--- src/rtl/program_sequencer_stack_if.sv ---
// Control/status bundle between the instruction decoder/ALU flags and the
// program sequencer. The decoder side uses the master modport; the sequencer
// uses the slave modport.
// Optional build macro: PS_REL_JMP_EN adds the jmp_rel control line.
interface program_sequencer_stack_if #(
  parameter int PM_ADDR_W   = 8,
  parameter int JMP_ADDR_W  = 4,
  parameter int STACK_DEPTH = 4
);
  localparam int LVL_W = $clog2(STACK_DEPTH + 1);

  logic                  jmp;
  logic                  jmp_nz;
  logic                  dont_jmp;
  logic                  call;
  logic                  ret;
  logic                  hold;
  logic [JMP_ADDR_W-1:0] jmp_addr;
`ifdef PS_REL_JMP_EN
  logic                  jmp_rel;
`endif
  logic [PM_ADDR_W-1:0]  pm_addr;
  logic [PM_ADDR_W-1:0]  pc;
  logic [LVL_W-1:0]      stack_level;
  logic                  stack_ovf;
  logic                  stack_unf;

`ifdef PS_REL_JMP_EN
  modport master (
    output jmp, jmp_nz, dont_jmp, call, ret, hold, jmp_addr, jmp_rel,
    input  pm_addr, pc, stack_level, stack_ovf, stack_unf
  );
  modport slave (
    input  jmp, jmp_nz, dont_jmp, call, ret, hold, jmp_addr, jmp_rel,
    output pm_addr, pc, stack_level, stack_ovf, stack_unf
  );
`else
  modport master (
    output jmp, jmp_nz, dont_jmp, call, ret, hold, jmp_addr,
    input  pm_addr, pc, stack_level, stack_ovf, stack_unf
  );
  modport slave (
    input  jmp, jmp_nz, dont_jmp, call, ret, hold, jmp_addr,
    output pm_addr, pc, stack_level, stack_ovf, stack_unf
  );
`endif
endinterface

--- src/rtl/program_sequencer_stack.sv ---
// Program sequencer for the MPU341 core: computes the next program-memory
// address each cycle and registers it as pc. Supports sequential fetch,
// absolute jump, jump-on-not-zero, stall, and a call/return LIFO with sticky
// overflow/underflow flags.
// Optional build macro: PS_REL_JMP_EN enables pc-relative targets via jmp_rel.
module program_sequencer_stack #(
  parameter int PM_ADDR_W   = 8,
  parameter int JMP_ADDR_W  = 4,
  parameter int STACK_DEPTH = 4
) (
  input  logic                     clk,
  input  logic                     sync_reset,
  program_sequencer_stack_if.slave bus
);
  localparam int LVL_W = $clog2(STACK_DEPTH + 1);
  localparam int IDX_W = (STACK_DEPTH > 1) ? $clog2(STACK_DEPTH) : 1;
  localparam int SHIFT = PM_ADDR_W - JMP_ADDR_W;

  logic [PM_ADDR_W-1:0] pc_q;
  logic [LVL_W-1:0]     level_q;
  logic                 ovf_q;
  logic                 unf_q;
  // Sized to a power of two so any IDX_W-bit index is in range.
  logic [PM_ADDR_W-1:0] stack_mem [0:(1 << IDX_W)-1];

  logic [PM_ADDR_W-1:0] pc_inc;
  logic [PM_ADDR_W-1:0] abs_target;
  logic [PM_ADDR_W-1:0] target;
  logic [PM_ADDR_W-1:0] tos;
  logic [PM_ADDR_W-1:0] pm_addr_c;
  logic                 stack_empty;
  logic                 stack_full;
  logic                 do_push;
  logic                 do_pop;
  logic                 set_ovf;
  logic                 set_unf;

  assign pc_inc      = pc_q + PM_ADDR_W'(1);
  assign abs_target  = PM_ADDR_W'(bus.jmp_addr) << SHIFT;
  assign stack_empty = (level_q == '0);
  assign stack_full  = (level_q == LVL_W'(STACK_DEPTH));
  assign tos         = stack_mem[IDX_W'(level_q - LVL_W'(1))];

`ifdef PS_REL_JMP_EN
  assign target = bus.jmp_rel ? (pc_q + PM_ADDR_W'($signed(bus.jmp_addr)))
                              : abs_target;
`else
  assign target = abs_target;
`endif

  // Next-address priority selection and stack side effects for this edge.
  always_comb begin
    pm_addr_c = pc_inc;
    do_push   = 1'b0;
    do_pop    = 1'b0;
    set_ovf   = 1'b0;
    set_unf   = 1'b0;
    if (sync_reset) begin
      pm_addr_c = '0;
    end else if (bus.hold) begin
      pm_addr_c = pc_q;
    end else if (bus.ret) begin
      if (!stack_empty) begin
        pm_addr_c = tos;
        do_pop    = 1'b1;
      end else begin
        set_unf   = 1'b1;
      end
    end else if (bus.call) begin
      pm_addr_c = target;
      if (stack_full) set_ovf = 1'b1;
      else            do_push = 1'b1;
    end else if (bus.jmp) begin
      pm_addr_c = target;
    end else if (bus.jmp_nz && !bus.dont_jmp) begin
      pm_addr_c = target;
    end
  end

  // Program counter, stack level and sticky flags.
  always_ff @(posedge clk) begin
    if (sync_reset) begin
      pc_q    <= '0;
      level_q <= '0;
      ovf_q   <= 1'b0;
      unf_q   <= 1'b0;
    end else begin
      pc_q <= pm_addr_c;
      if (do_push)     level_q <= level_q + LVL_W'(1);
      else if (do_pop) level_q <= level_q - LVL_W'(1);
      if (set_ovf) ovf_q <= 1'b1;
      if (set_unf) unf_q <= 1'b1;
    end
  end

  // Return-address storage; contents are don't-care after reset.
  always_ff @(posedge clk) begin
    if (do_push) stack_mem[IDX_W'(level_q)] <= pc_inc;
  end

  assign bus.pm_addr     = pm_addr_c;
  assign bus.pc          = pc_q;
  assign bus.stack_level = level_q;
  assign bus.stack_ovf   = ovf_q;
  assign bus.stack_unf   = unf_q;
endmodule

--- src/flat_wrapper.sv ---
// flat-port wrapper written by rule: the top's interface ports become plain ports
module program_sequencer_stack_flat 
#(
  parameter int PM_ADDR_W   = 8,
  parameter int JMP_ADDR_W  = 4,
  parameter int STACK_DEPTH = 4
)
  (clk, sync_reset, bus_jmp, bus_jmp_nz, bus_dont_jmp, bus_call, bus_ret, bus_hold, bus_jmp_addr, bus_pm_addr, bus_pc, bus_stack_level, bus_stack_ovf, bus_stack_unf);
  program_sequencer_stack_if #(.PM_ADDR_W(PM_ADDR_W), .JMP_ADDR_W(JMP_ADDR_W), .STACK_DEPTH(STACK_DEPTH)) bus_i ();
  input  logic clk;
  input  logic sync_reset;
  input wire logic [$bits(bus_i.jmp)-1:0] bus_jmp;
  input wire logic [$bits(bus_i.jmp_nz)-1:0] bus_jmp_nz;
  input wire logic [$bits(bus_i.dont_jmp)-1:0] bus_dont_jmp;
  input wire logic [$bits(bus_i.call)-1:0] bus_call;
  input wire logic [$bits(bus_i.ret)-1:0] bus_ret;
  input wire logic [$bits(bus_i.hold)-1:0] bus_hold;
  input wire logic [$bits(bus_i.jmp_addr)-1:0] bus_jmp_addr;
  output wire logic [$bits(bus_i.pm_addr)-1:0] bus_pm_addr;
  output wire logic [$bits(bus_i.pc)-1:0] bus_pc;
  output wire logic [$bits(bus_i.stack_level)-1:0] bus_stack_level;
  output wire logic [$bits(bus_i.stack_ovf)-1:0] bus_stack_ovf;
  output wire logic [$bits(bus_i.stack_unf)-1:0] bus_stack_unf;
  assign bus_i.jmp = bus_jmp;
  assign bus_i.jmp_nz = bus_jmp_nz;
  assign bus_i.dont_jmp = bus_dont_jmp;
  assign bus_i.call = bus_call;
  assign bus_i.ret = bus_ret;
  assign bus_i.hold = bus_hold;
  assign bus_i.jmp_addr = bus_jmp_addr;
  assign bus_pm_addr = bus_i.pm_addr;
  assign bus_pc = bus_i.pc;
  assign bus_stack_level = bus_i.stack_level;
  assign bus_stack_ovf = bus_i.stack_ovf;
  assign bus_stack_unf = bus_i.stack_unf;
  program_sequencer_stack #(.PM_ADDR_W(PM_ADDR_W), .JMP_ADDR_W(JMP_ADDR_W), .STACK_DEPTH(STACK_DEPTH)) u_core (.clk(clk), .sync_reset(sync_reset), .bus(bus_i));
endmodule
--- config.mk ---
export PLATFORM = ihp-sg13g2
export DESIGN_NAME = program_sequencer_stack_flat
export DESIGN_NICKNAME = d
export VERILOG_FILES = /design/src/rtl/program_sequencer_stack_if.sv /design/src/rtl/program_sequencer_stack.sv /design/src/flat_wrapper.sv
export SDC_FILE = /design/constraint.sdc
export NUM_CORES = 1
export LEC_CHECK = 0
export BUFFER_PORTS_ARGS = -buffer_cell sg13g2_buf_1
export CAP_MARGIN = 10
export CORE_MARGIN = 24
export CORE_UTILIZATION = 45
export DETAILED_ROUTE_END_ITERATION = 16
export PLACE_DENSITY = 0.66
export SYNTH_ARGS = -nofsm -noshare
export SYNTH_HDL_FRONTEND = slang
export SYNTH_SLANG_ARGS = --single-unit
--- constraint.sdc ---
create_clock -name clk -period 3.6 [get_ports clk]
set_clock_uncertainty 0.2 [all_clocks]
set_input_delay 0.72 -clock clk [delete_from_list [all_inputs] [get_ports clk]]
set_output_delay 0.72 -clock clk [all_outputs]
set_load 0.01 [all_outputs]
* Yosys cells after proc, flatten, opt, wreduce, memory -nomap -nowiden
Memory sizes are Yosys's and may differ from the RTL's.
Cells that the tools add are included.
** Storage, ports and cells
- Bits in registers :: 13
- RAM bits :: 32
- Output and inout port bits :: 21
- Logic and storage cells :: 42
- Memories :: 1
** Cells by class
- Add/sub/neg operators :: 3
- Eq/ne operators :: 1
- Muxes and demuxes :: 29
- Reductions and logical operators :: 4
** Memory list
- u_core.stack_mem :: depth 4, bits a word 8, rd ports 1, clocked after Yosys merged registers in 0, write ports 1, line program_sequencer_stack.sv:24 : logic [PM_ADDR_W-1:0] stack_mem [0:(1 << IDX_W)-1];
** Operators with widths (count)
- $mux W8 :: 7
- $mux W1 :: 20
- $add A8 B1 Y8 const B :: 1
- $mux W3 :: 2
- $add A3 B1 Y3 const B :: 1
- $eq A3 B3 Y1 const B :: 1
- $logic_not A3 Y1 :: 1
- $sub A3 B1 Y3 const B :: 1
- $reduce_bool A2 Y1 :: 1
- $logic_and A1 B1 Y1 :: 1
- $logic_not A1 Y1 :: 1

* Longest topological paths before layout
Gate-level depths: netlist of run 1.
- Word-level depth :: 8
- Mapped depth :: 9
- Depth with buffers taken out :: 5

* Worst setup path before layout of run 1
Ideal clock, no wire load.
- Path type :: in2out
- From :: input port bus_ret
- To :: output port bus_pm_addr[7]
- Arrival :: 1.372 ns
- Data required time :: 2.680 ns
- Setup slack :: 1.308 ns
- Stages :: 5
- Buffers on the path :: 1
- Cell sequence :: buf_4 -> a21oi_1 -> nor2_2 -> and2_1 -> a221oi_1
** On the way
- Longest elaborated chain between the ends :: 3
** RTL lines
- start, declared :: line flat_wrapper.sv:16 : input wire logic [$bits(bus_i.ret)-1:0] bus_ret;
- $mux W8 :: line program_sequencer_stack.sv:62 : end else if (bus.ret) begin
- $mux W8 :: line program_sequencer_stack.sv:60 : end else if (bus.hold) begin
- $mux W8 :: line program_sequencer_stack.sv:58 : if (sync_reset) begin
- end, declared :: line flat_wrapper.sv:19 : output wire logic [$bits(bus_i.pm_addr)-1:0] bus_pm_addr;
No other way between the ends.

* Worst setup path in the final report of run 1
Same ends and word-level chain as after synthesis.

==> results of run 1 <==
metrics by stage:
stage          hold slack, ns  util [%]  setup slack (ns)  cell area [µm²]  instances
5_1_grt                 0.102      53.4             0.768             4920        331
6_report               0.0850      53.4             0.860             4920        331
3_3_place_gp           0.0725      51.8             0.917             4770        319
4_1_cts                0.0884      53.4             0.877             4920        331
2_1_floorplan          0.0622         -              1.31             4590        286
3_5_place_dp           0.0754      51.8             0.886             4770        319
cell families after synthesis:
kind of cell | after synthesis
and+or+nand+nor | 83
AOI/OAI and AO/OA | 69
xor gates and xnor gates | 8
DFF | 45
other | 1
muxes | 10
buffers and inverters | 26
registers in the layout, indices dropped and copies added (netlist names):
signal                  cells
u_core.stack_mem           32
u_core.bus.pc               8
u_core.bus.stack_level      3
u_core.bus.stack_ovf        1
u_core.bus.stack_unf        1
where the power goes:
group	internal, W	switching [W]	total [W]
Clock	0.0000944	0.000112	0.000206
Combinational	0.0000338	0.0000481	0.0000819
Sequential	0.000712	0.0000110	0.000723
Total	0.000840	0.000171	0.00101
placed cells by master, fill, tap and decap left out, drive strengths merged:
cell	instances
nor3	5
xnor2	4
nor4	1
tiehi	45
buf	60
xor2	4
nor2	18
mux4	8
nand2b	3
a221oi	5
nor2b	5
o21ai	40
and2	7
a21oi	22
and4	2
dfrbpq	45
nand3	3
inv	11
or2	2
nand2	32
a22oi	2
mux2	2
nand3b	5
Yosys cell counts:
master	number	share of area, %
buf_2	9	1.9
tiehi	1	0.17
nand2_1	31	5.3
nand3_1	3	0.64
and2_1	7	1.5
inv_1	8	1.0
a22oi_1	2	0.51
nor4_1	1	0.25
nand2_2	1	0.25
mux2_1	2	0.85
or2_1	2	0.42
dfrbpq_1	45	52
nor2_2	2	0.51
o21ai_1	40	8.5
a221oi_1	5	1.7
mux4_1	8	7.1
nor3_1	4	0.85
xor2_1	4	1.4
and4_1	2	0.68
nand2b_1	3	0.64
a21oi_1	22	4.7
buf_4	4	1.4
buf_8	1	0.55
nor3_2	1	0.38
xnor2_1	4	1.4
nor2_1	16	2.7
nor2b_1	5	1.1
buf_1	4	0.68
nand3b_1	5	1.5
worst max-delay path, cell delays in order:
cell and delay (ns):
buf_1 0.06, buf_1 0.15, nor2b_1 0.20, buf_1 0.19, nor2_2 0.11, and2_1 0.12, a221oi_1 0.15, buf_1 0.13
path summary, 6_finish.rpt:
check                                 start                    to  slack (ns)  depth (start not counted)
setup reg to reg  u_core.bus.stack_level[1]      u_core.bus.pc[6]        1.93                          5
hold reg to reg        u_core.bus.stack_unf  u_core.bus.stack_unf        0.09                          2
setup / recovery                    bus_ret        bus_pm_addr[7]        0.86                          8
hold / removal         u_core.bus.stack_unf  u_core.bus.stack_unf        0.09                          2
cell type report:
cell class                 count  area [µm²]
tie                           45         327
clock inverter                 3        16.3
timing repair buffer          51         370
inverter                       8        43.5
clock buffer                   9         131
multi-input combinational    170        1830
sequential                    45        2200
fill                         533        4290
metal layers:
layer   routed length [µm]  share of wire [%]
Metal2                4110                 53
Metal3                3610                 46
Metal4                 104                1.3
Metal5                   0                  0
==> results.py, run 1 <==
metrics = {
    "timing": {
        "timing.final.crit_share_pct": 76.1,
        "finalSetupViolations": 0,
        "fmax_mhz": 365,
        "slew_headroom_pct": 85.3,
        "hold_violations": 0,
        "drv_fanout": 0,
        "rsz0062_at_grt": "false",
        "drv_slew": 0,
        "tightest_slew_ns": 0.369,
        "final.setup.tns_ns": 0,
        "fin_crit_ns": 2.74,
    },
    "route": {
        "ant_nets": 0,
        "drc_errors": 0,
        "wire_per_inst_um": 23.6,
        "vias": 1923,
        "wl_mm": 7.82,
        "avgViaCountPerCell": 5.81,
        "first_pass_iters": 4,
        "drt-initial-drc-count": 96,
    },
    "synth": {
        "synth_cells": 242,
        "synth-seq-cells": 45,
        "synth_comb_area_leader": "simple AND/OR/NAND/NOR gates",
        "syn_avg_cell_area_um2": 17.7,
        "synth.distinct_cells": 29,
        "synth_compound_area_share_pct": 15.4,
        "ys_seq_area_share_pct": 51.6,
        "syn_area_mm2": 0.00427,
        "yosys.area_share.xor_xnor_pct": 2.72,
        "yosys.area_share.simple_pct": 16.6,
        "synth_warnings": 1,
        "synth.area.mux_share_pct": 7.98,
    },
    "floorplan": {
        "die_area_mm2": 0.0212,
        "rows": 25,
        "pin_count": 33,
        "tap_cells": 0,
        "initial_utilization_pct": 46.4,
        "chipWidth_um": 145,
        "core_mm2": 0.00921,
        "die_y_um": 145,
    },
    "global_route": {
        "grt_util_metal4_pct": 0,
        "grtUsagemetal2_pct": 12.8,
        "grt_use_total_pct": 5.31,
        "grt_use_metal3_pct": 8.88,
        "grt_overflow": 0,
        "grt_max_degree": 9,
        "top_usage_layer": "Metal2",
        "grt_pass1_vias": 1980,
        "antenna_found_initial": 0,
        "grt_pass1_wl_mm": 12.6,
    },
    "setup_path": {
        "required_ns": 2.68,
        "startpoint_type": "input pin",
        "critPathArrivalTime_ns": 1.82,
        "worstPathMaxFanout": 8,
        "critPathKind": "input pin to output port",
        "end_kind": "output port",
    },
    "clock_network": {
        "post-cts-setup-buffer-count": 0,
        "cts_sinks": 45,
        "clock_path_buffers": 2,
        "cts-root-buf": "buf_4",
        "clk_pin_slew_ns": 0.04,
        "cts-htree-levels": 3,
        "cts_tree": "done",
        "numCtsBuffers": 9,
        "postCtsHoldBufs": 0,
        "ctsResizeCount": 0,
        "clk_latency_ns": 0.23,
    },
    "job": {
        "maxCapViolations": 0,
    },
    "finish": {
        "n_antenna_cell": 0,
        "area_growth_syn_to_layout_pct": 15.1,
        "layout-drive-gt1-share_pct": 3.93,
        "fin_nets": 342,
    },
    "min_path": {
        "min_path_type": "register to register",
    },
    "place": {
        "port-buffer-count": 32,
        "gp_congestion": 0.510,
        "place.detailed.hpwl_mm": 6.17,
    },
    "pwr": {
        "peakVddDrop_uv": 1930,
        "p_leak_nw": 284,
        "p_per_area_mw_per_mm2": 206,
        "power.total_w": 0.00101,
    },
    "run_status": {
        "status": "finished, final reports clean",
    },
}
Power figures use the tool's default switching activity.
==> inputs of run 2 (changes only) <==
- ABC_AREA: default -> 1
- PLACE_DENSITY: 0.66 -> 0.69
- clock period: 3.6 -> 2.5 ns (I/O delays scaled with it)
==> results.py, run 2 <==
metrics = {
    "pwr": {
        "p_per_area_mw_per_mm2": 327,
        "peakVddDrop_uv": 2930,
        "p_int_w": 0.00130,
        "power.share.sequential_pct": 70.9,
        "p_sw_w": 0.000303,
        "switching_share_pct": 18.8,
        "p_leak_nw": 258,
        "combPwrFrac_pct": 10.8,
        "pwr-share-clk_pct": 18.4,
    },
    "setup_path": {
        "required_ns": 1.80,
        "worstPathMaxFanout": 8,
        "reg2reg_depth": 8,
        "end_kind": "output port",
        "reg2reg_slack_ns": 1.04,
        "startpoint_type": "register",
        "critPathArrivalTime_ns": 1.47,
        "critPathKind": "register to output port",
        "worstReg2RegEnd": "u_core.bus.pc[5]",
        "rr_startpoint": "u_core.bus.stack_level[0]",
    },
    "timing": {
        "final.setup.tns_ns": 0,
        "rsz0062_at_grt": "false",
        "tightest_slew_ns": 0.256,
        "fin_crit_ns": 2.17,
        "hold_violations": 0,
        "drv_fanout": 0,
        "drv_slew": 0,
        "timing.final.crit_share_pct": 86.9,
        "fmax_mhz": 460,
        "slew_headroom_pct": 89.8,
        "finalSetupViolations": 0,
    },
    "synth": {
        "yosysMostFrequentCell": "dfrbpq_1",
        "synth_cells": 264,
        "synth_warnings": 1,
        "synthTopCellsByArea": "dfrbpq_1 (53%), a21oi_1 (8.5%), nand2_1 (6.4%)",
        "synthTopCellsByCount": "dfrbpq_1 (45), a21oi_1 (39), nand2_1 (37)",
        "yosysTopAreaCell": "dfrbpq_1",
        "synth.distinct_cells": 27,
        "synth-seq-cells": 45,
        "ys.flop_type": "dfrbpq_1",
        "syn_avg_cell_area_um2": 15.8,
        "syn_area_mm2": 0.00417,
        "synth_top_area_share_pct": 52.8,
        "ys_seq_area_share_pct": 52.8,
    },
    "finish": {
        "final_cell_count_no_fill": 358,
        "regMostFlops": "u_core.stack_mem",
        "layout_common_cells": "buf_1 (45), dfrbpq_1 (45), tiehi (45)",
        "seq_area_mm2": 0.00220,
        "num-fill-cells": 484,
        "area_growth_syn_to_layout_pct": 17.4,
        "design_area_mm2": 0.00490,
        "n_antenna_cell": 0,
        "layout-drive-gt1-share_pct": 5.87,
        "fin_nets": 369,
        "multiInputGateArea_mm2": 0.00171,
        "largest_register_ffs": 32,
    },
    "min_path": {
        "hold_end": "u_core.bus.stack_ovf",
        "min_from": "u_core.bus.stack_ovf",
        "min_path_type": "register to register",
        "hold_depth": 2,
    },
    "clock_network": {
        "cts-root-buf": "buf_4",
        "ctsResizeCount": 0,
        "cts_tree": "done",
        "post-cts-setup-buffer-count": 0,
        "cts_sinks": 45,
        "clk_latency_ns": 0.23,
        "cts-htree-levels": 3,
        "clk_pin_slew_ns": 0.04,
        "numCtsBuffers": 9,
        "clock_path_buffers": 2,
        "postCtsHoldBufs": 0,
    },
    "place": {
        "placed_area_mm2": 0.00476,
        "port-buffer-count": 32,
        "placedCellCount": 346,
        "gp_congestion": 0.482,
        "place.detailed.hpwl_mm": 6.54,
    },
    "route": {
        "avgViaCountPerCell": 5.43,
        "ant_nets": 0,
        "drc_errors": 0,
        "vias": 1945,
        "drt-initial-drc-count": 164,
        "wire_per_inst_um": 22.4,
        "wl_mm": 8.02,
        "first_pass_iters": 4,
    },
    "global_route": {
        "grt_max_degree": 9,
        "antenna_found_initial": 0,
        "grt_use_total_pct": 5.43,
        "grt_pass1_wl_mm": 12.7,
        "grt_overflow": 0,
        "grt_pass1_vias": 2030,
    },
    "floorplan": {
        "rows": 24,
        "die_area_mm2": 0.0208,
        "tap_cells": 0,
        "chipWidth_um": 144,
        "initial_utilization_pct": 47.9,
        "die_y_um": 144,
        "core_mm2": 0.00871,
        "pin_count": 33,
    },
    "job": {
        "maxCapViolations": 0,
    },
    "run_status": {
        "status": "finished, final reports clean",
    },
}
## run 2: changes by cell type after synthesis, sizes merged, moves of 6 or more
cell / previous run / this run
inv: 8 / 28
o21ai: 40 / 20
a21oi: 22 / 40
nor2: 18 / 35
mux2: 2 / 13
buf: 18 / 9
mux4: 8 / 0
and2: 7 / 1
nand2: 32 / 38
## run 2: layer usage
layer	routed length (µm)	global-route usage (%)
Metal5	15	0
Metal2	4370	13.8
Metal3	3420	8.50
Metal4	218	0
## run 2: kinds of logic after synthesis
logic type	after synthesis	synth area share [%]
buffers and inverters	37	6.04
AND/OR/NAND/NOR	98	19.1
other	1	0.174
flip-flops	45	52.8
AO/OA/AOI/OAI	67	15.2
multiplexers	13	5.65
XOR/XNOR	3	1.04
## run 2: worst max-delay path by stage
stage,start,endpoint,cells past startpoint
after floorplan,bus_jmp,bus_pm_addr[5],8
final,u_core.bus.stack_level[0],bus_pm_addr[5],9
after detailed placement,bus_jmp_nz,bus_pm_addr[2],9
after CTS,u_core.bus.stack_level[0],bus_pm_addr[5],9
after global routing,u_core.bus.stack_level[0],bus_pm_addr[5],9
after global placement,bus_jmp_nz,bus_pm_addr[2],9
## run 2: final cells by class
type	count	share of cell area (%)
Clock buffer	9	2.66
Clock inverter	3	0.333
Inverter	28	3.15
Multi-Input combinational cell	181	34.9
Sequential cell	45	45.0
Tie cell	45	6.66
Timing Repair Buffer	47	7.33
## run 2: critical path, stage by stage (launching register included)
cell	delay (ns)
dfrbpq_1	0.22
nor2_1	0.14
nand2_1	0.15
nand2_2	0.09
inv_2	0.10
nor2_2	0.17
inv_1	0.07
o21ai_1	0.13
a21oi_1	0.08
buf_1	0.10
## run 2: through the flow
stage	setup WS (ns)	power [W]	hold slack [ns]	util, %
5_1_grt	0.166	0.00168	0.117	56.3
3_5_place_dp	0.406	0.00132	0.0839	54.6
2_1_floorplan	0.708	0.00126	0.0794	-
6_report	0.327	0.00161	0.0901	56.3
4_1_cts	0.312	0.00162	0.0966	56.3
3_3_place_gp	0.424	0.00132	0.0841	54.6
## run 2: power by group through the flow
stage               Sequential (W)  Combinational [W]  Clock, W
global route               0.00115           0.000200  0.000331
detailed placement         0.00115           0.000174         0
global placement           0.00115           0.000170         0
floorplan                  0.00114           0.000122         0
finish                     0.00114           0.000173  0.000295
CTS                        0.00114           0.000175  0.000304
==> inputs of run 3 (changes only) <==
- BUFFER_PORTS_ARGS: -buffer_cell sg13g2_buf_1 -> -buffer_cell sg13g2_buf_4
- PLACE_DENSITY: 0.69 -> default
- PLACE_DENSITY_LB_ADDON: default -> 0.08
- SKIP_CTS_REPAIR_TIMING: default -> 1
==> results.py, run 3 (synthesis gave the netlist of run 2 again) <==
metrics = {
    "setup_path": {
        "critPathArrivalTime_ns": 1.54,
        "rr_startpoint": "u_core.bus.stack_level[0]",
        "critPathKind": "register to output port",
        "worstPathMaxFanout": 8,
        "crit_path_start": "u_core.bus.stack_level[0]",
        "end_kind": "output port",
        "startpoint_type": "register",
        "required_ns": 1.80,
    },
    "place": {
        "placedCellCount": 343,
        "gp_congestion": 0.468,
        "port-buffer-count": 32,
        "place.detailed.hpwl_mm": 6.45,
    },
    "floorplan": {
        "initial_utilization_pct": 47.9,
        "chipWidth_um": 144,
        "tap_cells": 0,
        "die_y_um": 144,
        "rows": 24,
        "core_mm2": 0.00871,
        "pin_count": 33,
        "die_area_mm2": 0.0208,
    },
    "timing": {
        "hold_violations": 0,
        "drv_slew": 0,
        "tightest_slew_ns": 0.242,
        "slew_headroom_pct": 90.4,
        "fmax_mhz": 446,
        "fin_crit_ns": 2.24,
        "finalSetupViolations": 0,
        "rsz0062_at_grt": "false",
        "final.setup.tns_ns": 0,
        "timing.final.crit_share_pct": 89.8,
        "drv_fanout": 0,
    },
    "route": {
        "wl_mm": 8.09,
        "wire_per_inst_um": 22.8,
        "drt-initial-drc-count": 134,
        "avgViaCountPerCell": 5.46,
        "ant_nets": 0,
        "drc_errors": 0,
        "first_pass_iters": 4,
        "vias": 1937,
    },
    "clock_network": {
        "cts_tree": "done",
        "cts-root-buf": "buf_4",
        "clock_path_buffers": 2,
        "numCtsBuffers": 9,
        "cts-htree-levels": 3,
        "clk_latency_ns": 0.23,
        "cts_sinks": 45,
        "clk_pin_slew_ns": 0.05,
    },
    "finish": {
        "fin_nets": 366,
        "n_antenna_cell": 0,
        "fin_util_pct": 58.5,
        "layout_common_cells": "dfrbpq_1 (45), tiehi (45), buf_4 (41)",
        "regMostFlops": "u_core.stack_mem",
        "layout-drive-gt1-share_pct": 14.6,
        "area_growth_syn_to_layout_pct": 22.1,
        "largest_register_ffs": 32,
        "final_cell_count_no_fill": 355,
    },
    "pwr": {
        "switching_share_pct": 18.6,
        "p_sw_w": 0.000302,
        "power.total_w": 0.00162,
        "p_leak_nw": 247,
        "power.share.sequential_pct": 70.0,
        "p_per_area_mw_per_mm2": 319,
        "combPwrFrac_pct": 11.9,
        "pwr-share-clk_pct": 18.2,
        "peakVddDrop_uv": 11200,
        "p_int_w": 0.00132,
    },
    "job": {
        "maxCapViolations": 0,
    },
    "global_route": {
        "grt_overflow": 0,
        "grt_pass1_vias": 2044,
        "antenna_found_initial": 0,
        "grt_max_degree": 9,
        "grt_use_total_pct": 5.56,
        "grt_pass1_wl_mm": 13.1,
    },
    "run_status": {
        "status": "finished, final reports clean",
    },
    "min_path": {
        "min_from": "u_core.bus.stack_ovf",
        "min_path_type": "register to register",
    },
}
==> run 3: cell types whose count changed in the layout (fill, tap and decap cells not counted), sizes merged <==
cell / before / now
buf: 56 / 53
==> run 3: metrics by stage <==
step                      area [µm²]  setup WS, ns  hold slack, ns
final                           5100         0.256          0.0940
after global routing            5100        0.0710           0.121
after CTS                       5100         0.246          0.0982
after detailed placement        4950         0.387          0.0857
after global placement          4950         0.400          0.0871
after floorplan                 4490         0.708          0.0794
==> run 3: power groups by stage <==
stage	Sequential, W	Combinational [W]	Clock, W
floorplan	0.00114	0.000122	0
global placement	0.00115	0.000192	0
detailed placement	0.00115	0.000194	0
CTS	0.00114	0.000195	0.000304
global route	0.00114	0.000221	0.000330
finish	0.00114	0.000193	0.000295
==> run 3: area by class of cell <==
type	count	area, µm²
Clock inverter	3	16.3
Timing Repair Buffer	44	553
Inverter	28	154
Sequential cell	45	2200
Fill cell	490	3610
Clock buffer	9	131
Multi-Input combinational cell	181	1710
Tie cell	45	327
==> run 3: worst max-delay path: stages (launching register included) <==
cell and delay (ns):
dfrbpq_1 0.22, nor2_1 0.18, nand2_1 0.18, nand2_2 0.10, inv_2 0.10, nor2_2 0.16
inv_1 0.06, o21ai_1 0.13, a21oi_1 0.09, buf_4 0.09
==> run 3: final timing paths <==
kind         slack (ns)  cells past startpoint              endpoint
max reg2reg        0.94                      8      u_core.bus.pc[5]
min                0.09                      2  u_core.bus.stack_ovf
max                0.26                      9        bus_pm_addr[5]
min reg2reg        0.09                      2  u_core.bus.stack_ovf
==> run 3: routing by layer <==
metal   vias to the layer above  wire [µm]  part of all wire [%]  track usage (%)
Metal1                     1057          -                     -                -
Metal2                      842       4320                    53             13.8
Metal3                       38       3560                    44             8.98
Metal4                        0        215                   2.7           0.0428
Metal5                        -          0                     0                0
